The PDK used here is IHP SG13G2 with a modified .lib file: the timing, capacitance and power values were changed, while the .lef, .gds and wire RC files are unchanged. All results below are for the modified .lib, and differ from what the original PDK gives.

## src/rtl/roic_serial_rx_if.sv

```systemverilog
// Link-side bundle for roic_serial_rx: serial clock/data in, decoded words and frame status out.
// The err_clr/err_count pair exists only when ROIC_RX_ERRCNT_EN is defined.
interface roic_serial_rx_if #(
   parameter int WORD_BITS = 10
);
   logic                 ClkIn;
   logic                 DataIn;
   logic [WORD_BITS-1:0] word_data;
   logic [2:0]           word_idx;
   logic                 word_valid;
   logic                 frame_done;
   logic                 frame_err;
   logic                 busy;
`ifdef ROIC_RX_ERRCNT_EN
   logic                 err_clr;
   logic [7:0]           err_count;

   modport master (
      output ClkIn, DataIn, err_clr,
      input  word_data, word_idx, word_valid, frame_done, frame_err, busy, err_count
   );

   modport slave (
      input  ClkIn, DataIn, err_clr,
      output word_data, word_idx, word_valid, frame_done, frame_err, busy, err_count
   );
`else
   modport master (
      output ClkIn, DataIn,
      input  word_data, word_idx, word_valid, frame_done, frame_err, busy
   );

   modport slave (
      input  ClkIn, DataIn,
      output word_data, word_idx, word_valid, frame_done, frame_err, busy
   );
`endif
endinterface

```

## src/rtl/roic_serial_rx.sv

```systemverilog
// Oversampling receiver for the ROIC Sout serial stream: preamble lock, MSB-first word deserialisation, trailer check.
// Optional saturating error counter enabled by defining ROIC_RX_ERRCNT_EN.
module roic_serial_rx #(
   parameter int WORD_BITS    = 10,
   parameter int NUM_WORDS    = 5,
   parameter int PREAMBLE_LEN = 10,
   parameter int TRAILER_LEN  = 10,
   parameter int IDLE_TIMEOUT = 255,
   parameter int SYNC_STAGES  = 2
) (
   input logic             fpga_clock,
   input logic             rst,
   roic_serial_rx_if.slave bus
);

   localparam int TO_W  = $clog2(IDLE_TIMEOUT + 1);
   localparam int PRE_W = $clog2(PREAMBLE_LEN + 1);
   localparam int BIT_W = $clog2(WORD_BITS + 1);
   localparam int TRL_W = $clog2(TRAILER_LEN + 1);

   localparam logic [TO_W-1:0]  TO_MAX    = TO_W'(IDLE_TIMEOUT);
   localparam logic [TO_W-1:0]  TO_LAST   = TO_W'(IDLE_TIMEOUT - 1);
   localparam logic [PRE_W-1:0] PRE_LAST  = PRE_W'(PREAMBLE_LEN - 1);
   localparam logic [BIT_W-1:0] BIT_LAST  = BIT_W'(WORD_BITS - 1);
   localparam logic [TRL_W-1:0] TRL_LAST  = TRL_W'(TRAILER_LEN - 1);
   localparam logic [2:0]       WORD_LAST = 3'(NUM_WORDS - 1);

   localparam logic [1:0] S_IDLE  = 2'd0;
   localparam logic [1:0] S_PRE   = 2'd1;
   localparam logic [1:0] S_DATA  = 2'd2;
   localparam logic [1:0] S_TRAIL = 2'd3;

   logic [SYNC_STAGES-1:0] clk_sync;
   logic [SYNC_STAGES-1:0] dat_sync;
   logic                   clk_prev;
   logic [1:0]             state;
   logic [PRE_W-1:0]       pre_cnt;
   logic [BIT_W-1:0]       bit_cnt;
   logic [2:0]             word_cnt;
   logic [TRL_W-1:0]       trl_cnt;
   logic                   trl_bad;
   logic [TO_W-1:0]        to_cnt;
   logic [WORD_BITS-2:0]   shift_reg;
   logic [WORD_BITS-1:0]   shift_next;
   logic [WORD_BITS-1:0]   word_data_q;
   logic [2:0]             word_idx_q;
   logic                   word_valid_q;
   logic                   frame_done_q;
   logic                   frame_err_q;
   logic                   edge_seen;
   logic                   bit_in;
   logic                   timeout_hit;

   // The data line sees the same synchroniser delay as the clock, so its last stage holds the bit launched with the rise.
   assign edge_seen   = clk_sync[SYNC_STAGES-1] & ~clk_prev;
   assign bit_in      = dat_sync[SYNC_STAGES-1];
   assign shift_next  = {shift_reg, bit_in};
   assign timeout_hit = (state != S_IDLE) && !edge_seen && (to_cnt == TO_LAST);

   always_ff @(posedge fpga_clock or posedge rst) begin
      if (rst) begin
         clk_sync     <= '0;
         dat_sync     <= '0;
         clk_prev     <= 1'b0;
         state        <= S_IDLE;
         pre_cnt      <= '0;
         bit_cnt      <= '0;
         word_cnt     <= '0;
         trl_cnt      <= '0;
         trl_bad      <= 1'b0;
         to_cnt       <= '0;
         shift_reg    <= '0;
         word_data_q  <= '0;
         word_idx_q   <= '0;
         word_valid_q <= 1'b0;
         frame_done_q <= 1'b0;
         frame_err_q  <= 1'b0;
      end else begin
         clk_sync     <= {clk_sync[SYNC_STAGES-2:0], bus.ClkIn};
         dat_sync     <= {dat_sync[SYNC_STAGES-2:0], bus.DataIn};
         clk_prev     <= clk_sync[SYNC_STAGES-1];
         word_valid_q <= 1'b0;
         frame_done_q <= 1'b0;
         frame_err_q  <= 1'b0;

         if (state == S_IDLE || edge_seen) begin
            to_cnt <= '0;
         end else if (to_cnt != TO_MAX) begin
            to_cnt <= to_cnt + 1'b1;
         end

         // A stalled link abandons the frame; any partially shifted word is simply forgotten.
         if (timeout_hit) begin
            frame_err_q <= 1'b1;
            state       <= S_IDLE;
            to_cnt      <= '0;
            pre_cnt     <= '0;
            bit_cnt     <= '0;
            word_cnt    <= '0;
            trl_cnt     <= '0;
            trl_bad     <= 1'b0;
         end else if (edge_seen) begin
            case (state)
               S_IDLE: begin
                  if (bit_in) begin
                     pre_cnt <= PRE_W'(1);
                     state   <= S_PRE;
                  end
               end
               S_PRE: begin
                  if (!bit_in) begin
                     pre_cnt <= '0;
                     state   <= S_IDLE;
                  end else if (pre_cnt == PRE_LAST) begin
                     pre_cnt  <= '0;
                     bit_cnt  <= '0;
                     word_cnt <= '0;
                     state    <= S_DATA;
                  end else begin
                     pre_cnt <= pre_cnt + 1'b1;
                  end
               end
               S_DATA: begin
                  shift_reg <= shift_next[WORD_BITS-2:0];
                  if (bit_cnt == BIT_LAST) begin
                     bit_cnt      <= '0;
                     word_data_q  <= shift_next;
                     word_idx_q   <= word_cnt;
                     word_valid_q <= 1'b1;
                     if (word_cnt == WORD_LAST) begin
                        word_cnt <= '0;
                        trl_cnt  <= '0;
                        trl_bad  <= 1'b0;
                        state    <= S_TRAIL;
                     end else begin
                        word_cnt <= word_cnt + 1'b1;
                     end
                  end else begin
                     bit_cnt <= bit_cnt + 1'b1;
                  end
               end
               default: begin
                  if (trl_cnt == TRL_LAST) begin
                     frame_done_q <= ~(trl_bad | bit_in);
                     frame_err_q  <= trl_bad | bit_in;
                     trl_cnt      <= '0;
                     trl_bad      <= 1'b0;
                     state        <= S_IDLE;
                  end else begin
                     trl_cnt <= trl_cnt + 1'b1;
                     trl_bad <= trl_bad | bit_in;
                  end
               end
            endcase
         end
      end
   end

   assign bus.word_data  = word_data_q;
   assign bus.word_idx   = word_idx_q;
   assign bus.word_valid = word_valid_q;
   assign bus.frame_done = frame_done_q;
   assign bus.frame_err  = frame_err_q;
   assign bus.busy       = (state != S_IDLE);

`ifdef ROIC_RX_ERRCNT_EN
   logic [7:0] err_cnt_q;

   // Clear has priority so a clear landing on an error pulse still reads back as zero.
   always_ff @(posedge fpga_clock or posedge rst) begin
      if (rst) begin
         err_cnt_q <= '0;
      end else if (bus.err_clr) begin
         err_cnt_q <= '0;
      end else if (frame_err_q && err_cnt_q != 8'hFF) begin
         err_cnt_q <= err_cnt_q + 8'd1;
      end
   end

   assign bus.err_count = err_cnt_q;
`endif

endmodule

```

## src/flat_wrapper.sv

```systemverilog
// flat-port wrapper written by rule: the top's interface ports become plain ports
module roic_serial_rx_flat 
#(
   parameter int WORD_BITS    = 10,
   parameter int NUM_WORDS    = 5,
   parameter int PREAMBLE_LEN = 10,
   parameter int TRAILER_LEN  = 10,
   parameter int IDLE_TIMEOUT = 255,
   parameter int SYNC_STAGES  = 2
)
  (fpga_clock, rst, bus_ClkIn, bus_DataIn, bus_word_data, bus_word_idx, bus_word_valid, bus_frame_done, bus_frame_err, bus_busy);
  roic_serial_rx_if #(.WORD_BITS(WORD_BITS)) bus_i ();
  input logic fpga_clock;
  input logic rst;
  input wire logic [$bits(bus_i.ClkIn)-1:0] bus_ClkIn;
  input wire logic [$bits(bus_i.DataIn)-1:0] bus_DataIn;
  output wire logic [$bits(bus_i.word_data)-1:0] bus_word_data;
  output wire logic [$bits(bus_i.word_idx)-1:0] bus_word_idx;
  output wire logic [$bits(bus_i.word_valid)-1:0] bus_word_valid;
  output wire logic [$bits(bus_i.frame_done)-1:0] bus_frame_done;
  output wire logic [$bits(bus_i.frame_err)-1:0] bus_frame_err;
  output wire logic [$bits(bus_i.busy)-1:0] bus_busy;
  assign bus_i.ClkIn = bus_ClkIn;
  assign bus_i.DataIn = bus_DataIn;
  assign bus_word_data = bus_i.word_data;
  assign bus_word_idx = bus_i.word_idx;
  assign bus_word_valid = bus_i.word_valid;
  assign bus_frame_done = bus_i.frame_done;
  assign bus_frame_err = bus_i.frame_err;
  assign bus_busy = bus_i.busy;
  roic_serial_rx #(.WORD_BITS(WORD_BITS), .NUM_WORDS(NUM_WORDS), .PREAMBLE_LEN(PREAMBLE_LEN), .TRAILER_LEN(TRAILER_LEN), .IDLE_TIMEOUT(IDLE_TIMEOUT), .SYNC_STAGES(SYNC_STAGES)) u_core (.fpga_clock(fpga_clock), .rst(rst), .bus(bus_i));
endmodule
```

## config.mk

```make
export PLATFORM = ihp-sg13g2
export DESIGN_NAME = roic_serial_rx_flat
export DESIGN_NICKNAME = d
export VERILOG_FILES = /design/src/rtl/roic_serial_rx_if.sv /design/src/rtl/roic_serial_rx.sv /design/src/flat_wrapper.sv
export SDC_FILE = /design/constraint.sdc
export NUM_CORES = 1
export LEC_CHECK = 0
export ABC_AREA = 0
export BUFFER_PORTS_ARGS = -buffer_cell sg13g2_buf_4
export CAP_MARGIN = 20
export CORE_UTILIZATION = 63
export DETAILED_ROUTE_END_ITERATION = 10
export LIB_FILES = /design/modified/sg13g2_stdcell_typ_1p20V_25C.lib
export PLACE_DENSITY_LB_ADDON = 0.1
export SLEW_MARGIN = 20
export SYNTH_ARGS = -nofsm -noshare
export SYNTH_HDL_FRONTEND = slang
export SYNTH_SLANG_ARGS = --single-unit
export TNS_END_PERCENT = 1
```

## constraint.sdc

```tcl
create_clock -name fpga_clock -period 2.7 [get_ports fpga_clock]
set_input_delay 0.405 -clock fpga_clock [delete_from_list [all_inputs] [get_ports fpga_clock]]
set_output_delay 0.405 -clock fpga_clock [all_outputs]
set_load 0.01 [all_outputs]
```

## ihp-sg13g2_excerpts/config.mk

```make
# Excerpt of ihp-sg13g2/config.mk
# A value set with ?= is a default, which the design's own settings replace.
export DONT_USE_CELLS += \
sg13g2_lgcp_1 \
sg13g2_sighold \
sg13g2_slgcp_1 \
sg13g2_dfrbp_2
export IO_PLACER_V ?= Metal2
export IO_PLACER_H ?= Metal3
export MIN_ROUTING_LAYER    ?= Metal2
export MAX_ROUTING_LAYER    ?= Metal5
```

## ihp-sg13g2_excerpts/tech.lef

```lef
# Excerpt of ihp-sg13g2/lef/sg13g2_tech.lef
LAYER Metal2
  TYPE ROUTING ;
  DIRECTION VERTICAL ;
  PITCH 0.48 ;
  WIDTH 0.20 ;
END Metal2
LAYER Metal3
  TYPE ROUTING ;
  DIRECTION HORIZONTAL ;
  PITCH 0.42 ;
  WIDTH 0.20 ;
END Metal3
LAYER Metal4
  TYPE ROUTING ;
  DIRECTION VERTICAL ;
  PITCH 0.48 ;
  WIDTH 0.20 ;
END Metal4
LAYER Metal5
  TYPE ROUTING ;
  DIRECTION HORIZONTAL ;
  PITCH 0.42 ;
  WIDTH 0.20 ;
END Metal5
# Excerpt of ihp-sg13g2/lef/sg13g2_stdcell.lef
SITE CoreSite
  CLASS CORE ;
  SIZE 0.48 BY 3.78 ;
END CoreSite
```

## ihp-sg13g2_excerpts/setRC.tcl

```tcl
# Excerpt of ihp-sg13g2/setRC.tcl
# kohm/um and pF/um, for estimates until the routed wires are extracted.
set_layer_rc -layer Metal2 -resistance 2.53519E-03 -capacitance 1.69121E-04
set_layer_rc -layer Metal3 -resistance 1.54329E-03 -capacitance 1.82832E-04
set_layer_rc -layer Metal4 -resistance 6.31424E-04 -capacitance 1.66454E-04
set_layer_rc -layer Metal5 -resistance 6.84051E-04 -capacitance 8.57431E-05
set_wire_rc -signal -resistance 2.07259E-03 -capacitance 1.73072E-04
set_wire_rc -clock -resistance 2.48603E-03 -capacitance 1.44812E-04
```

## ihp-sg13g2_excerpts/modified/cells.lib

```liberty
/* modified .lib (not the original values) */
/* An excerpt, not the whole library; the values are the modified ones that the flow read. Cells:
   for some kinds of gate, the type with the most instances after synthesis of the first run. It
   also covers part of the worst setup path after synthesis of the first run. Delay tables are given
   for some arcs of that path, cut to the rows and columns near its slews and loads. Of an arc's
   conditions, only those that set its delay on the path are kept. Further tables are examples, with
   their first few index points only. Other cells, attributes and tables are omitted. */
/* /design/modified/sg13g2_stdcell_typ_1p20V_25C.lib (modified) */
library (sg13g2_stdcell_typ_1p20V_25C) {
  delay_model : table_lookup;
  capacitive_load_unit (1,pf);
  leakage_power_unit : "1pW";
  time_unit : "1ns";
  voltage_unit : "1V";
  nom_voltage : 1.2;
  power_lut_template (POWER_7x7ds1) {
    variable_1 : input_transition_time;
    variable_2 : total_output_net_capacitance;
  }
  lu_table_template (TIMING_DELAY_7x7ds1) {
    variable_1 : input_net_transition;
    variable_2 : total_output_net_capacitance;
  }
  power_lut_template (passive_POWER_7x1ds1) {
    variable_1 : input_transition_time;
  }
  cell (sg13g2_a21oi_1) {
    area : 9.072;
    cell_leakage_power : 58.3833;
    pin (Y) {
      direction : "output";
      function : "!((A1*A2)+B1)";
      timing () {
        related_pin : "A1";
        timing_sense : negative_unate;
        timing_type : combinational;
        cell_rise (TIMING_DELAY_7x7ds1) {
          index_1 ("0.0186, 0.0966, 0.174");
          index_2 ("0.001, 0.0234");
          values ( \
            "0.0436265, 0.166194", \
            "0.0675625, 0.196381", \
            "0.080665, 0.22176" \
          );
        }
      }
    }
    pin (A1) {
      direction : "input";
      capacitance : 0.00213988;
    }
    pin (A2) {
      direction : "input";
      capacitance : 0.00216514;
    }
    pin (B1) {
      direction : "input";
      capacitance : 0.00204359;
    }
  }
  cell (sg13g2_and2_1) {
    area : 9.072;
    cell_leakage_power : 68.805;
    pin (X) {
      direction : "output";
      function : "(A*B)";
      timing () {
        related_pin : "A";
        timing_sense : positive_unate;
        timing_type : combinational;
        cell_rise (TIMING_DELAY_7x7ds1) {
          index_1 ("0.0186, 0.0966");
          index_2 ("0.001, 0.0234, 0.039");
          values ( \
            "0.0716013, 0.145889, 0.193088", \
            "0.106366, 0.181705, 0.228822" \
          );
        }
      }
    }
    pin (A) {
      direction : "input";
      capacitance : 0.00175437;
    }
    pin (B) {
      direction : "input";
      capacitance : 0.00174992;
    }
  }
  cell (sg13g2_buf_1) {
    area : 7.2576;
    cell_leakage_power : 66.1902;
    pin (X) {
      direction : "output";
      function : "A";
      timing () {
        related_pin : "A";
        timing_sense : positive_unate;
        timing_type : combinational;
        cell_rise (TIMING_DELAY_7x7ds1) {
          index_1 ("0.0186, 0.0966");
          index_2 ("0.001, 0.0234, 0.039");
          values ( \
            "0.0641142, 0.148756, 0.204969", \
            "0.107037, 0.192504, 0.248809" \
          );
        }
      }
    }
    pin (A) {
      direction : "input";
      capacitance : 0.00156174;
    }
  }
  cell (sg13g2_dfrbpq_1) {
    area : 48.9888;
    cell_leakage_power : 398.202;
    pin (Q) {
      direction : "output";
      function : "IQ";
      timing () {
        related_pin : "CLK";
        timing_sense : non_unate;
        timing_type : rising_edge;
        cell_rise (TIMING_DELAY_7x7ds1) {
          index_1 ("0.0186, 0.0966");
          index_2 ("0.001, 0.0234, 0.039");
          values ( \
            "0.12036, 0.170598, 0.203951", \
            "0.14929, 0.199971, 0.233413" \
          );
        }
      }
    }
    pin (CLK) {
      direction : "input";
      capacitance : 0.00213265;
      internal_power () {
        rise_power (passive_POWER_7x1ds1) {
          index_1 ("0.0186, 0.0966, 0.174");
          values ( \
            "0.00950025, 0.00916803, 0.00919073" \
          );
        }
      }
    }
    pin (D) {
      direction : "input";
      capacitance : 0.00109311;
    }
    pin (RESET_B) {
      direction : "input";
      capacitance : 0.00391673;
    }
    ff (IQ,IQN) {
      clear : "RESET_B'";
      clocked_on : "CLK";
      next_state : "D";
    }
  }
  cell (sg13g2_inv_1) {
    area : 5.4432;
    cell_leakage_power : 44.7323;
    pin (Y) {
      direction : "output";
      function : "!(A)";
      timing () {
        related_pin : "A";
        timing_sense : negative_unate;
        timing_type : combinational;
        cell_rise (TIMING_DELAY_7x7ds1) {
          index_1 ("0.0186, 0.0966, 0.174");
          index_2 ("0.001, 0.0234");
          values ( \
            "0.0271454, 0.112064", \
            "0.0525801, 0.16814", \
            "0.0652863, 0.21256" \
          );
        }
      }
    }
    pin (A) {
      direction : "input";
      capacitance : 0.00215059;
    }
  }
  cell (sg13g2_mux2_1) {
    area : 18.144;
    cell_leakage_power : 231.559;
    pin (X) {
      direction : "output";
      function : "(!S*A0)+(S*A1)";
      timing () {
        related_pin : "A0";
        timing_sense : positive_unate;
        timing_type : combinational;
        cell_rise (TIMING_DELAY_7x7ds1) {
          index_1 ("0.0186, 0.0966, 0.174");
          index_2 ("0.001, 0.0234, 0.039");
          values ( \
            "0.0979808, 0.185564, 0.240616", \
            "0.142025, 0.230021, 0.285192", \
            "0.171996, 0.2611, 0.316449" \
          );
        }
      }
      internal_power () {
        related_pin : "S";
        rise_power (POWER_7x7ds1) {
          index_1 ("0.0186, 0.0966, 0.174");
          index_2 ("0.001, 0.0234, 0.039");
          values ( \
            "0.00943984, 0.00983566, 0.00986426", \
            "0.00934485, 0.0097206, 0.00978134", \
            "0.0093124, 0.00961452, 0.00967858" \
          );
        }
      }
    }
    pin (A0) {
      direction : "input";
      capacitance : 0.00205761;
    }
    pin (A1) {
      direction : "input";
      capacitance : 0.00213461;
    }
    pin (S) {
      direction : "input";
      capacitance : 0.00373723;
    }
  }
  cell (sg13g2_nand2_1) {
    area : 7.2576;
    cell_leakage_power : 58.4968;
    pin (Y) {
      direction : "output";
      function : "!(A*B)";
    }
    pin (A) {
      direction : "input";
      capacitance : 0.00268391;
    }
    pin (B) {
      direction : "input";
      capacitance : 0.00276965;
    }
  }
  cell (sg13g2_nand4_1) {
    area : 10.8864;
    pin (Y) {
      direction : "output";
      function : "!(A*B*C*D)";
      timing () {
        related_pin : "D";
        timing_sense : negative_unate;
        timing_type : combinational;
        cell_fall (TIMING_DELAY_7x7ds1) {
          index_1 ("0.0186, 0.0966");
          index_2 ("0.001, 0.0234");
          values ( \
            "0.0804676, 0.253063", \
            "0.10553, 0.281285" \
          );
        }
      }
    }
    pin (A) {
      direction : "input";
      capacitance : 0.00267006;
    }
    pin (B) {
      direction : "input";
      capacitance : 0.00279962;
    }
    pin (C) {
      direction : "input";
      capacitance : 0.00281704;
    }
    pin (D) {
      direction : "input";
      capacitance : 0.00278939;
    }
  }
  cell (sg13g2_nor2_1) {
    area : 7.2576;
    cell_leakage_power : 43.9495;
    pin (Y) {
      direction : "output";
      function : "!(A+B)";
    }
    pin (A) {
      direction : "input";
      capacitance : 0.00231092;
    }
    pin (B) {
      direction : "input";
      capacitance : 0.00221849;
    }
  }
  cell (sg13g2_nor4_2) {
    area : 21.7728;
    pin (Y) {
      direction : "output";
      function : "!(A+B+C+D)";
      timing () {
        related_pin : "C";
        timing_sense : negative_unate;
        timing_type : combinational;
        cell_rise (TIMING_DELAY_7x7ds1) {
          index_1 ("0.0966, 0.174");
          index_2 ("0.001, 0.0468");
          values ( \
            "0.0944353, 0.321956", \
            "0.107486, 0.341872" \
          );
        }
      }
    }
    pin (A) {
      direction : "input";
      capacitance : 0.00437675;
    }
    pin (B) {
      direction : "input";
      capacitance : 0.00434504;
    }
    pin (C) {
      direction : "input";
      capacitance : 0.00431077;
    }
    pin (D) {
      direction : "input";
      capacitance : 0.00420582;
    }
  }
  cell (sg13g2_o21ai_1) {
    area : 9.072;
    cell_leakage_power : 84.8488;
    pin (Y) {
      direction : "output";
      function : "!((A1+A2)*B1)";
      timing () {
        related_pin : "A1";
        timing_sense : negative_unate;
        timing_type : combinational;
        cell_rise (TIMING_DELAY_7x7ds1) {
          index_1 ("0.0186, 0.0966, 0.174, 0.3294");
          index_2 ("0.001, 0.0234, 0.039");
          values ( \
            "0.0975886, 0.326495, 0.483237", \
            "0.139209, 0.373807, 0.530961", \
            "0.166271, 0.414297, 0.572027", \
            "0.204663, 0.488401, 0.652753" \
          );
        }
      }
      timing () {
        related_pin : "B1";
        timing_sense : negative_unate;
        timing_type : combinational;
        when : "(!A1 * A2)";
        cell_fall (TIMING_DELAY_7x7ds1) {
          index_1 ("0.0966, 0.174, 0.3294");
          index_2 ("0.001, 0.0234, 0.039");
          values ( \
            "0.0749253, 0.240761, 0.335999", \
            "0.0910405, 0.290041, 0.391738", \
            "0.111659, 0.366031, 0.485121" \
          );
        }
      }
      internal_power () {
        related_pin : "B1";
        rise_power (POWER_7x7ds1) {
          index_1 ("0.0186, 0.0966, 0.174");
          index_2 ("0.001, 0.0234");
          values ( \
            "0.001519, 0.00197964", \
            "0.00138144, 0.00176794", \
            "0.00151444, 0.00163819" \
          );
        }
      }
    }
    pin (A1) {
      direction : "input";
      capacitance : 0.00289953;
    }
    pin (A2) {
      direction : "input";
      capacitance : 0.00287292;
    }
    pin (B1) {
      direction : "input";
      capacitance : 0.00276028;
    }
  }
  cell (sg13g2_or3_1) {
    area : 12.7008;
    cell_leakage_power : 91.4423;
    pin (X) {
      direction : "output";
      function : "(A+B+C)";
      timing () {
        related_pin : "A";
        timing_sense : positive_unate;
        timing_type : combinational;
        cell_rise (TIMING_DELAY_7x7ds1) {
          index_1 ("0.0186, 0.0966, 0.174");
          index_2 ("0.001, 0.0234, 0.039");
          values ( \
            "0.0490629, 0.10047, 0.133689", \
            "0.0801359, 0.131843, 0.165032", \
            "0.101262, 0.153798, 0.186958" \
          );
        }
      }
    }
    pin (A) {
      direction : "input";
      capacitance : 0.0020235;
    }
    pin (B) {
      direction : "input";
      capacitance : 0.00197155;
    }
    pin (C) {
      direction : "input";
      capacitance : 0.0018744;
    }
  }
  cell (sg13g2_xnor2_1) {
    area : 14.5152;
    cell_leakage_power : 124.651;
    pin (Y) {
      direction : "output";
      function : "!(A^B)";
      timing () {
        related_pin : "A";
        timing_sense : non_unate;
        timing_type : combinational;
        cell_rise (TIMING_DELAY_7x7ds1) {
          index_1 ("0.0186, 0.0966");
          index_2 ("0.001, 0.0234");
          values ( \
            "0.069627, 0.238611", \
            "0.10488, 0.279786" \
          );
        }
      }
    }
    pin (A) {
      direction : "input";
      capacitance : 0.00567801;
    }
    pin (B) {
      direction : "input";
      capacitance : 0.00513919;
    }
  }
}
```

# results with the modified .lib
# Word-level counts from Yosys, hierarchy flattened
# Cells that the tools add are included.
[word_totals]
ff_bits = 56
latchBits = 0
ramBits = 0
romBits = 0
inputBits = 4
output_inout_bits = 17
word_cells = 116
mem_count = 0
[op_classes]
add_sub_neg = 5
multipliers = 0
div = 0
n_lt_le_gt_ge = 0
n_eq_ne = 15
shift = 0
mux = 55
n_bitwise = 5
n_reduce_logical = 20
[op_table]
columns = ["op", "count"]
rows = [
  ["$mux W4", 15],
  ["$mux W8", 3],
  ["$pmux W4 S2", 3],
  ["$mux W3", 6],
  ["$mux W1", 17],
  ["$mux W2", 8],
  ["$ne A3 B1 Y1 const B", 5],
  ["$add A4 B1 Y4 const B", 3],
  ["$eq A4 B4 Y1 const B", 3],
  ["$reduce_and A4 Y1", 3],
  ["$reduce_bool A3 Y1", 3],
  ["$add A8 B1 Y8 const B", 1],
  ["$eq A8 B8 Y1 const B", 1],
  ["$ne A8 B8 Y1 const B", 1],
  ["$pmux W2 S3", 1],
  ["$pmux W3 S2", 1],
  ["$reduce_and A3 Y1", 2],
  ["$reduce_and A6 Y1", 1],
  ["$reduce_and A5 Y1", 1],
  ["$reduce_bool A5 Y1", 1],
  ["$ne A4 B4 Y1 const B", 1],
  ["$reduce_bool A2 Y1", 2],
  ["$add A3 B1 Y3 const B", 1],
  ["$eq A3 B3 Y1 const B", 1],
  ["13 further kinds", 16],
]

# Depth between registers and ports, before layout
# Gate-level depths: netlist of the first run.
[depth]
depth_word = 7
depth_mapped = 7
mapped_depth_nobuf = 5

# Worst setup path before layout of the first run
# OpenSTA, ideal clock, no wires.
[synth_timing]
path_type = "reg2reg"
from = "register u_core.to_cnt[5]"
to = "register u_core.pre_cnt[1]"
setup_time_ps = 108
arrival_ps = 988
required_time_ps = 2592
path_slack_ps = 1604
path_stages_with_launch = 6
path_buffers = 0
period_less_slack_ps = 1096
cell_sequence = "dfrbpq_1 nand4_1 nor4_2 o21ai_1 o21ai_1 o21ai_1"
[synth_between]
elab_chain_cells = 4
elab_cells_between_ends = 7
classes_between = "2 x eq/ne; 1 x mux; 4 x reduce/logical"
[synth_rtl]
columns = ["item", "line", "rtl"]
rows = [
  ["start, declared", "roic_serial_rx.sv:42", "logic [TO_W-1:0] to_cnt;"],
  ["start signal, assigned", "roic_serial_rx.sv:89", "to_cnt <= to_cnt + 1'b1;"],
  ["$eq A8 B8 Y1 *", "roic_serial_rx.sv:58", "assign timeout_hit = (state != S_IDLE) && !edge_seen && (to_cnt == TO_LAST);"],
  ["$logic_and A1 B1 Y1 *", "roic_serial_rx.sv:58", ""],
  ["$ne A3 B1 Y1 (no source line) (tied with other cells)", "n/a", ""],
  ["$reduce_and A3 Y1 (no source line)", "n/a", ""],
  ["end signal, assigned", "roic_serial_rx.sv:120", "pre_cnt <= pre_cnt + 1'b1;"],
  ["end, declared", "roic_serial_rx.sv:37", "logic [PRE_W-1:0] pre_cnt;"],
]
# Mark *: on every way between the ends. The rest lies on a longest branch, timed or not.
# A chain may end at the register's enable or synchronous reset.

# Worst setup path after layout of the first run
[layout_timing]
from = "register u_core.to_cnt[5]"
to = "register u_core.pre_cnt[2]"
# Same word-level chain as after synthesis.

# The excerpt's cells in the synthesized netlist of the first run
[synth_cells_by_type]
columns = ["cell", "count", "area_um2"]
rows = [
  ["dfrbpq_1", 56, 2743.4],
  ["mux2_1", 25, 453.6],
  ["o21ai_1", 25, 226.8],
  ["nor2_1", 22, 159.7],
  ["a21oi_1", 16, 145.2],
  ["nand2_1", 16, 116.1],
  ["inv_1", 15, 81.6],
  ["buf_1", 11, 79.8],
  ["nand4_1", 6, 65.3],
  ["xnor2_1", 5, 72.6],
  ["and2_1", 5, 45.4],
  ["or3_1", 3, 38.1],
  ["nor4_2", 1, 21.8],
  ["other types (15)", 60, 652.9],
  ["all cells", 266, 4902.2],
]

# Worst setup path after synthesis of the first run, arc by arc
# OpenSTA, ideal clock, no wires.
[synth_launch]
path_type = "reg2reg"
launch_clk_at_ns = 0.0000
[synth_arcs]
columns = ["cell", "pins", "edge_in_out", "input_transition_ns", "fanout", "load_pF", "cell_delay_ns"]
rows = [
  ["dfrbpq_1", "CLK -> Q", "rise -> rise", 0.0000, 6, 0.0152, 0.1452],
  ["nand4_1", "D -> Y", "rise -> fall", 0.0551, 5, 0.0123, 0.1802],
  ["nor4_2", "C -> Y", "fall -> rise", 0.1651, 7, 0.0172, 0.1884],
  ["o21ai_1", "A2 -> Y", "rise -> fall", 0.1749, 5, 0.0141, 0.2147],
  ["o21ai_1", "A1 -> Y", "fall -> rise", 0.1561, 1, 0.0028, 0.1801],
  ["o21ai_1", "B1 -> Y", "rise -> fall", 0.1137, 1, 0.0011, 0.0793],
]
[synth_capture]
arrival_ns = 0.9878
required_time_ns = 2.5918
path_slack_ns = 1.6040

# results with the modified .lib
==> results of run 1 <==
==> cell type report <==
| class | instances | area share |
|---|---|---|
| sequential | 56 | 0.5099 |
| multi-input combinational | 183 | 0.3696 |
| timing repair buffer | 40 | 0.08094 |
| clock buffer | 9 | 0.02428 |
| inverter | 15 | 0.01518 |
==> power by group through the flow <==
stage          Combinational (µW)  Sequential [µW]  Clock (µW)
2_1_floorplan                 266             1150           0
3_3_place_gp                  298             1190           0
3_5_place_dp                  307             1200           0
4_1_cts                       309             1180         259
5_1_grt                       353             1200         287
6_report                      312             1180         246
==> final timing paths <==
path	end	depth (start not counted)	slack (ns)
max	u_core.pre_cnt[2]	5	1.29
min	u_core.clk_sync[1]	0	0.15
max reg2reg	u_core.pre_cnt[2]	5	1.29
min reg2reg	u_core.clk_sync[1]	0	0.15
max in group asynchronous	u_core.word_cnt[1]	5	1.57
min in group asynchronous	u_core.bus.frame_done	3	0.53
==> cell families after synthesis <==
logic type,count (synthesis),synth area share
muxes,25,0.09253
buffers and inverters,27,0.03479
and+or+nand+nor,93,0.1740
AOI/OAI and AO/OA,59,0.1213
DFF,56,0.5596
xor gates and xnor gates,6,0.01777
==> placed cells by master (no fill, tap or decap), drive strengths merged, types with 6 or more instances in the layout <==
cell and instances:
dfrbpq 56, mux2 25, o21ai 25, nand3 8
nand2b 7, nand2 16, nand4 6, nor2 22
buf 49, inv 15, a22oi 8, a21oi 16
nor3 7
==> cell usage after synthesis (7+ instances only) <==
cell type,n
o21ai_1,25
a21oi_1,16
nand2_1,16
nor2_1,22
nor3_1,7
nand2b_1,7
nand3_1,8
a22oi_1,8
buf_1,11
inv_1,15
mux2_1,25
dfrbpq_1,56
==> metrics by stage <==
stage | hold WS, ns | util | setup WS [ns] | area, µm² | std cells
floorplan | 0.1397 | - | 1.177 | 4903 | 266
global placement | 0.1427 | 0.7186 | 1.300 | 5249 | 294
detailed placement | 0.1427 | 0.7186 | 1.250 | 5249 | 294
CTS | 0.1564 | 0.7365 | 1.308 | 5380 | 303
global route | 0.1610 | 0.7365 | 1.059 | 5380 | 303
finish | 0.1548 | 0.7365 | 1.287 | 5380 | 303
==> metal layers <==
layer,global-route usage,vias up
Metal5,0,-
Metal3,0.1129,60
Metal4,0.003362,0
Metal1,-,1056
Metal2,0.1678,910
==> worst reg2reg max path, delay by kind of cell (launching register included) <==
kind,cells,stage delay [ns]
AO/OA/AOI/OAI,3,0.60
AND/OR/NAND/NOR,2,0.52
flip-flops,1,0.18
==> results.txt, run 1 <==
DRT Wirelength -> 7.362 mm
number of buffers created by CTS -> 9
Int Pwr -> 1358 µW
Max FO, Critical Path -> 7
status -> finished, final reports clean
setup total negative slack -> 0 ns
initial antenna violation count -> 0
CP max stage cell -> o21ai_1
clock root buffer -> buf_4
actual slew at the worst max-slew pin -> 0.3532 ns
vias in the first global route -> 2,104
Sequential Power Share -> 0.680
crit-path leading delay family -> compound AO/OA/AOI/OAI gates
Netlist Area Pre-Place -> 4903 µm²
Metal2 WL -> 3.658 mm
TritonCTS clock tree -> done
GRT overflow -> 0
clock share of power -> 0.141
layout cell share with drive strength beyond 1 -> 0.09901
DR pass1 iterations -> 4
crit path DAT -> 1.59 ns
unique cell type count in the Yosys netlist -> 28
crit end category -> flip-flop
syn_nets -> 270
DRT antenna net count -> 0
clock-pin slew on the worst setup and hold paths -> 0.06 ns
most frequent CP cell -> o21ai_1
syn avg cell area -> 18.43 µm²
Max Root-Sink Buffers -> 2
Max-cap violations -> 0
first-pass GRT wire length -> 12.30 mm
Reg-to-Reg Start -> u_core.to_cnt[5]
worst skew pair latency -> 0.28 ns
clock sinks -> 56
FF/Latch Area -> 2743 µm²
Post-DP HPWL -> 5.465 mm
Synth Flop Type -> dfrbpq_1
Worst Setup SP -> u_core.to_cnt[5]
HP Start -> u_core.clk_sync[0]
Worst Skew -> 0.006806 ns
Metal4 wire length -> 275 µm
largest net degree at the start of global routing -> 9
Rows -> 22
WL per Instance -> 24.30 µm
crit-path cells -> nand4_1 -> nor4_2 -> o21ai_1 -> o21ai_1 -> o21ai_1
IO buf count -> 20
Pwr per Cell Area -> 323.9 nW/µm²
period utilization -> 0.5234
tap cell count -> 0
Final Hold Vio Count -> 0
Fillers -> 336
die height -> 123.2 µm
sequential share of the synthesized area -> 0.5596
via count -> 2,026
IO Pins -> 21
largest cells by area after synthesis -> dfrbpq_1, mux2_1, o21ai_1
initial DRC count -> 214
min cycle time layout -> 1.413 ns
Leakage Power -> 0.1134 µW
Psw -> 384.5 µW
Comb power frac -> 0.179
Required @ worst endpoint -> 2.87 ns
sw frac -> 0.2207
unrepaired setup endpoints after global routing -> no
die extent in x -> 123.2 µm
Peak VDD IR -> 3.860 mV
Yosys top cell by area -> dfrbpq_1
fmax -> 707.7 MHz
diodes inserted -> 0
H-tree Lvls -> 3
Overall Global Routing Usage -> 0.06922
vias per std cell -> 6.686
max-fanout violation count -> 0
Yosys top cell area share -> 0.5596
Seq cells post-synth -> 56
Metal3 WL post-DR -> 3.428 mm
Initial Utilization -> 0.6711
CP Class -> reg -> reg
normalized max-slew margin -> 0.8591
hold buffer count at CTS -> 0
nets -> 309
max reg flops -> 10
Core Region -> 7305 µm²
Yosys warning total -> 1
area grow syn2layout -> 9.734%
Design Power -> 1742 µW
# DRC -> 0
critical path buffer and inverter count -> 0
Worst Setup Start Kind -> flip-flop
# setup viols final -> 0
post-CTS setup buffer count -> 0
CP peak stage delay -> 0.30 ns
Post-Syn Instances -> 266
post-cts sizing count -> 0
area of the die -> 15,180 µm²
Hold Path Class -> reg -> reg
Multi-input gate area -> 1989 µm²
GPL Wtd Cong -> 0.4619
Pins Over Slew Limit -> 0
DR top layer -> Metal4
(Power assumes the default switching activity.)
==> run 2: changes to the inputs <==
--- a/config.mk
+++ b/config.mk
@@ -5,10 +5,10 @@
 export SDC_FILE = /design/constraint.sdc
 export NUM_CORES = 1
 export LEC_CHECK = 0
-export ABC_AREA = 0
+export ABC_AREA = 1
 export BUFFER_PORTS_ARGS = -buffer_cell sg13g2_buf_4
 export CAP_MARGIN = 20
-export CORE_UTILIZATION = 63
+export CORE_UTILIZATION = 53
 export DETAILED_ROUTE_END_ITERATION = 10
 export LIB_FILES = /design/modified/sg13g2_stdcell_typ_1p20V_25C.lib
 export PLACE_DENSITY_LB_ADDON = 0.1
==> constraint.sdc (replaced) <==
create_clock -name fpga_clock -period 1.2 [get_ports fpga_clock]
set_input_delay 0.18 -clock fpga_clock [delete_from_list [all_inputs] [get_ports fpga_clock]]
set_output_delay 0.18 -clock fpga_clock [all_outputs]
set_load 0.01 [all_outputs]
# results with the modified .lib
==> run 2 against run 1 <==
Effect of this change:
- largest power group unchanged
- synthesized cell count up 11%
- sequential cell count unchanged
- combinational power up 140%
==> results.txt, run 2 <==
area of the die -> 16,970 µm²
commonest non-fill, non-tap cell in the layout -> dfrbpq_1
Initial Utilization -> 0.5607
nets -> 347
die height -> 130.3 µm
Synth Flop Type -> dfrbpq_1
Final Hold Vio Count -> 0
syn avg cell area -> 16.36 µm²
top-count cell post-synth -> dfrbpq_1
mux contribution to synthesized area -> 0.007544
# setup viols final -> 0
Post-DP HPWL -> 5.218 mm
via count -> 1,940
crit path DAT -> 1.30 ns
DRT Wirelength -> 6.731 mm
Hold Path Class -> in -> async
largest cells by area after synthesis -> dfrbpq_1, nand2_1, nor2_1
Overall Global Routing Usage -> 0.05808
main combinational cell family by area after synthesis -> simple AND/OR/NAND/NOR gates
area grow syn2layout -> 10.52%
setup total negative slack -> 0 ns
clock sinks -> 56
reg2reg setup slack -> 0.11 ns
max-fanout violation count -> 0
Worst Skew -> 0.005340 ns
GPL Wtd Cong -> 0.4767
layout cell share with drive strength beyond 1 -> 0.1525
Peak VDD IR -> 11.36 mV
Leakage Power -> 0.1768 µW
Seq cells post-synth -> 56
largest net degree at the start of global routing -> 9
Rows -> 24
period utilization -> 0.9116
worst skew pair latency -> 0.29 ns
Worst Setup Start Kind -> flip-flop
CP max stage cell -> dfrbpq_1
Reg-to-Reg Start -> u_core.state[1]
area post-placement -> 5122 µm²
GRT overflow -> 0
CP peak stage delay -> 0.19 ns
Max FO, Critical Path -> 7
number of buffers created by CTS -> 9
unique cell type count in the Yosys netlist -> 27
crit-path leading delay family -> simple AND/OR/NAND/NOR gates
DR pass1 iterations -> 4
normalized max-slew margin -> 0.9044
# DRC -> 0
Worst Hold Slack -> 0.1329 ns
Yosys warning total -> 1
most frequent cells in the layout -> dfrbpq_1, nand2_1, nor2_1
Yosys top cell by area -> dfrbpq_1
Netlist Area Pre-Place -> 4810 µm²
first-pass GRT wire length -> 11.23 mm
initial antenna violation count -> 0
Core Region -> 8578 µm²
clock root buffer -> buf_4
IO buf count -> 20
most frequent cells after synthesis -> dfrbpq_1, nand2_1, nor2_1, a21oi_1, inv_1
crit-path cells -> nor2_2 -> nor2_2 -> nand2_2 -> nor2b_2 -> buf_8 -> nor3_2 -> nor3_2 -> inv_4 -> nand2_1 -> nand2_1
Pwr per Cell Area -> 772.5 nW/µm²
clock-pin slew on the worst setup and hold paths -> 0.06 ns
R2R Path End -> u_core.trl_bad
diodes inserted -> 0
die extent in x -> 130.3 µm
min cycle time layout -> 1.094 ns
cell area after layout -> 5316 µm²
post-synthesis simple-gate area fraction -> 0.2493
Yosys top cell area share -> 0.5704
status -> finished, final reports clean
vias in the first global route -> 2,019
critical path buffer and inverter count -> 2
initial DRC count -> 80
actual slew at the worst max-slew pin -> 0.2397 ns
xor/xnor share of the synthesized area -> 0.02716
Pins Over Slew Limit -> 0
unrepaired setup endpoints after global routing -> yes
sequential share of the synthesized area -> 0.5704
max reg flops -> 10
DRT antenna net count -> 0
Max-cap violations -> 0
IO Pins -> 21
syn_nets -> 298
Max Root-Sink Buffers -> 2
fmax -> 914.1 MHz
vias per std cell -> 5.689
worst r2r path cells -> 10
CP Class -> reg -> reg
tap cell count -> 0
H-tree Lvls -> 3
Post-Syn Instances -> 294
WL per Instance -> 19.74 µm
crit end category -> flip-flop
post-synthesis compound-gate area fraction -> 0.07808
Required @ worst endpoint -> 1.41 ns
TritonCTS clock tree -> done
[run 2: changes by cell type in the layout (fill, tap and decap cells not counted), moves of 8 or more]
cell	before	now
nor3_1	7	17
a21oi_1	16	33
o21ai_1	25	7
mux2_1	25	2
nand2_1	16	51
inv_1	15	28
a22oi_1	8	0
nor2_1	22	51
[run 2: worst max-delay path by stage]
stage / start / end / slack (ns) / cells past startpoint
final: u_core.state[1] / u_core.trl_bad / 0.11 / 10
after global routing: u_core.state[1] / u_core.state[1] / -0.006 / 10
after CTS: u_core.state[0] / u_core.trl_bad / 0.07 / 10
after detailed placement: u_core.state[0] / u_core.trl_cnt[2] / 0.09 / 10
after global placement: u_core.state[0] / u_core.trl_bad / 0.09 / 10
after floorplan: u_core.state[1] / u_core.bus.word_idx[1] / 0.23 / 8
[run 2: layer usage]
layer	track usage	up-vias	routed length, µm
Metal1	-	1074	-
Metal2	0.1447	858	3590
Metal3	0.09382	8	3095
Metal4	0	0	45
Metal5	0	-	0
[run 2: cell type report]
cell class / instances / area (µm²)
Clock buffer: 9 / 130.6
Sequential cell: 56 / 2745
Fill cell: 457 / 3262
Multi-Input combinational cell: 200 / 1742
Timing Repair Buffer: 44 / 509.8
Inverter: 32 / 188.7
[run 2: cells by family after synthesis]
group | Yosys count
AND/OR/NAND/NOR | 148
buffers and inverters | 38
XOR/XNOR | 9
multiplexers | 2
AO/OA/AOI/OAI | 41
flip-flops | 56
[run 2: repair_timing]
| action | CTS | global route |
|---|---|---|
| setup buffers | 0 | 1 |
| hold buffers | 2 | 0 |
| gates resized for setup | 0 | 5 |
| hold endpoints to repair | 2 | 0 |
| setup endpoints to repair | 0 | 19 |
[run 2: metrics by stage]
step	std cells	power, µW	util	setup slack, ns
finish	341	4107	0.6197	0.1061
CTS	340	4136	0.6161	0.06689
floorplan	294	3399	-	0.2346
detailed placement	329	3575	0.5971	0.09206
global placement	329	3552	0.5971	0.09202
global route	341	4350	0.6197	-0.005771
[run 2: where the power goes]
part	switching [µW]	internal, µW
clock	316	250
combinational	438	326
sequential	171	2610
==> run 3: changes to the inputs <==
--- a/config.mk
+++ b/config.mk
@@ -10,6 +10,7 @@
 export CAP_MARGIN = 20
 export CORE_UTILIZATION = 53
 export DETAILED_ROUTE_END_ITERATION = 10
+export GPL_TIMING_DRIVEN = 0
 export LIB_FILES = /design/modified/sg13g2_stdcell_typ_1p20V_25C.lib
 export PLACE_DENSITY_LB_ADDON = 0.1
 export SLEW_MARGIN = 20
# results with the modified .lib
==> run 3 against run 2 <==
Effect of this change:
- global-route usage rose by 0.25 points
- highest routed layer unchanged
- register-to-register slack lost 0.03 ns
- clock-buffer cell count unchanged
- power is 1.4% higher
==> results.txt, run 3 (synthesized netlist as in run 2, its figures left out) <==
Hold Path Class -> reg -> reg
Reg-to-Reg Start -> u_core.to_cnt[2]
largest net degree at the start of global routing -> 9
DRT antenna net count -> 0
HP Start -> u_core.dat_sync[0]
H-tree Lvls -> 3
CP Class -> reg -> reg
most frequent cells in the layout -> dfrbpq_1, nor2_1, nand2_1
DRT Wirelength -> 7.251 mm
Initial Utilization -> 0.5607
first-pass GRT wire length -> 11.97 mm
Final Hold Vio Count -> 0
PnR worst setup slack -> 0.07426 ns
initial antenna violation count -> 0
IO buf count -> 20
max-fanout violation count -> 0
diodes inserted -> 0
max reg flops -> 10
Pwr per Cell Area -> 756.6 nW/µm²
Pins Over Slew Limit -> 0
depth of the worst hold-timing path -> 0
Peak VDD IR -> 12.49 mV
Worst Hold Slack -> 0.1467 ns
Required @ worst endpoint -> 1.40 ns
actual slew at the worst max-slew pin -> 0.2412 ns
sw frac -> 0.2303
die height -> 130.3 µm
R2R Path End -> u_core.trl_cnt[2]
fmax -> 888.3 MHz
initial DRC count -> 103
clock sinks -> 56
WL per Instance -> 20.66 µm
status -> finished, final reports clean
Max FO, Critical Path -> 7
clock root buffer -> buf_4
Int Pwr -> 3204 µW
unrepaired setup endpoints after global routing -> yes
nets -> 357
Max-cap violations -> 0
Worst Skew -> 0.007463 ns
via count -> 2,017
Max Root-Sink Buffers -> 2
# DRC -> 0
IO Pins -> 21
reg2reg setup slack -> 0.07 ns
clock share of power -> 0.134
period utilization -> 0.9381
GPL Wtd Cong -> 0.4590
# setup viols final -> 0
vias per std cell -> 5.746
Post-DP HPWL -> 5.381 mm
tap cell count -> 0
number of buffers created by CTS -> 9
die extent in x -> 130.3 µm
DR pass1 iterations -> 4
Comb power frac -> 0.193
Psw -> 959.1 µW
crit end category -> flip-flop
normalized max-slew margin -> 0.9038
crit path DAT -> 1.32 ns
Worst Setup Start Kind -> flip-flop
Sequential Power Share -> 0.673
clock-pin slew on the worst setup and hold paths -> 0.06 ns
area of the die -> 16,970 µm²
area grow syn2layout -> 14.41%
Core Region -> 8578 µm²
Rows -> 24
Overall Global Routing Usage -> 0.06055
dpl ws -> -0.2149 ns
layout cell share with drive strength beyond 1 -> 0.1852
vias in the first global route -> 2,061
Worst Hold End -> u_core.dat_sync[1]
Leakage Power -> 0.1730 µW
GRT overflow -> 0
TritonCTS clock tree -> done
commonest non-fill, non-tap cell in the layout -> dfrbpq_1
worst r2r path cells -> 10
min cycle time layout -> 1.126 ns
worst skew pair latency -> 0.29 ns
## run 3: changes by cell type in the layout (fill, tap and decap cells not counted), moves of 2 or more
cell,change
dfrbpq_1,-3
buf_4,+3
nand2_1,-2
buf_2,-2
inv_2,+2
nand2_2,+2
inv_1,-2
buf_1,+6
buf_8,+2
dfrbpq_2,+3
## run 3: stage by stage
| step | cells | power, µW | instance area, µm² | setup TNS, ns | utilization |
|---|---|---|---|---|---|
| floorplan | 294 | 3399 | 4812 | 0 | - |
| global placement | 314 | 3587 | 5102 | 0 | 0.5948 |
| detailed placement | 328 | 3640 | 5204 | -5.394 | 0.6066 |
| CTS | 342 | 4199 | 5416 | 0 | 0.6313 |
| global route | 351 | 4384 | 5503 | -0.09668 | 0.6415 |
| finish | 351 | 4164 | 5503 | 0 | 0.6415 |
## run 3: power groups by stage
stage	Combinational, µW	Sequential (µW)	Clock (µW)
after floorplan	644	2750	0
after global placement	793	2790	0
after detailed placement	833	2810	0
after CTS	845	2770	581
after global routing	921	2830	632
final	803	2800	559
## run 3: layout make-up
type | count | area (µm²)
plain buffers | 4 | 78.02
clock buffers | 9 | 130.6
fillers | 431 | 3075
inverters | 32 | 192.3
multi-input cells | 200 | 1758
flip-flops and latches | 56 | 2751
repair buffers | 50 | 593.3
## run 3: critical path, cell delays in order, from the launching register on
cell and delay [ns]:
dfrbpq_1 0.17, nand2_1 0.07, nor2_1 0.08, nor2b_2 0.13, buf_8 0.12, buf_16 0.09, nor3_2 0.05, nor3_2 0.18
inv_4 0.08, nand2_1 0.04, nand2_1 0.04
## run 3: worst max-delay path by stage
stage / slack [ns] / start / cells after the start / end
3_3_place_gp: 0.04 / u_core.state[1] / 10 / u_core.bus.word_data[2]
3_5_place_dp: -0.21 / rst / 6 / u_core.bus.word_idx[1]
4_1_cts: 0.005 / u_core.state[0] / 12 / u_core.pre_cnt[3]
2_1_floorplan: 0.23 / u_core.state[1] / 8 / u_core.bus.word_idx[1]
6_report: 0.07 / u_core.to_cnt[2] / 10 / u_core.trl_cnt[2]
5_1_grt: -0.03 / u_core.state[0] / 11 / u_core.trl_cnt[2]
## run 3: repair_timing
action | 4_1_cts | 5_1_grt
hold buffers | 2 | 0
resized for setup | 9 | 14
setup buffers | 3 | 11
setup endpoints to repair | 29 | 37
pin swaps | 1 | 4
endpoints found under the hold margin | 2 | 0
## run 3: routing by layer
metal,GRT usage,routed length [µm],vias up,part of all wire
Metal1,-,-,1093,-
Metal2,0.1546,3968,898,0.55
Metal3,0.09505,3187,26,0.44
Metal4,0,96,0,0.013
Metal5,0,0,-,0
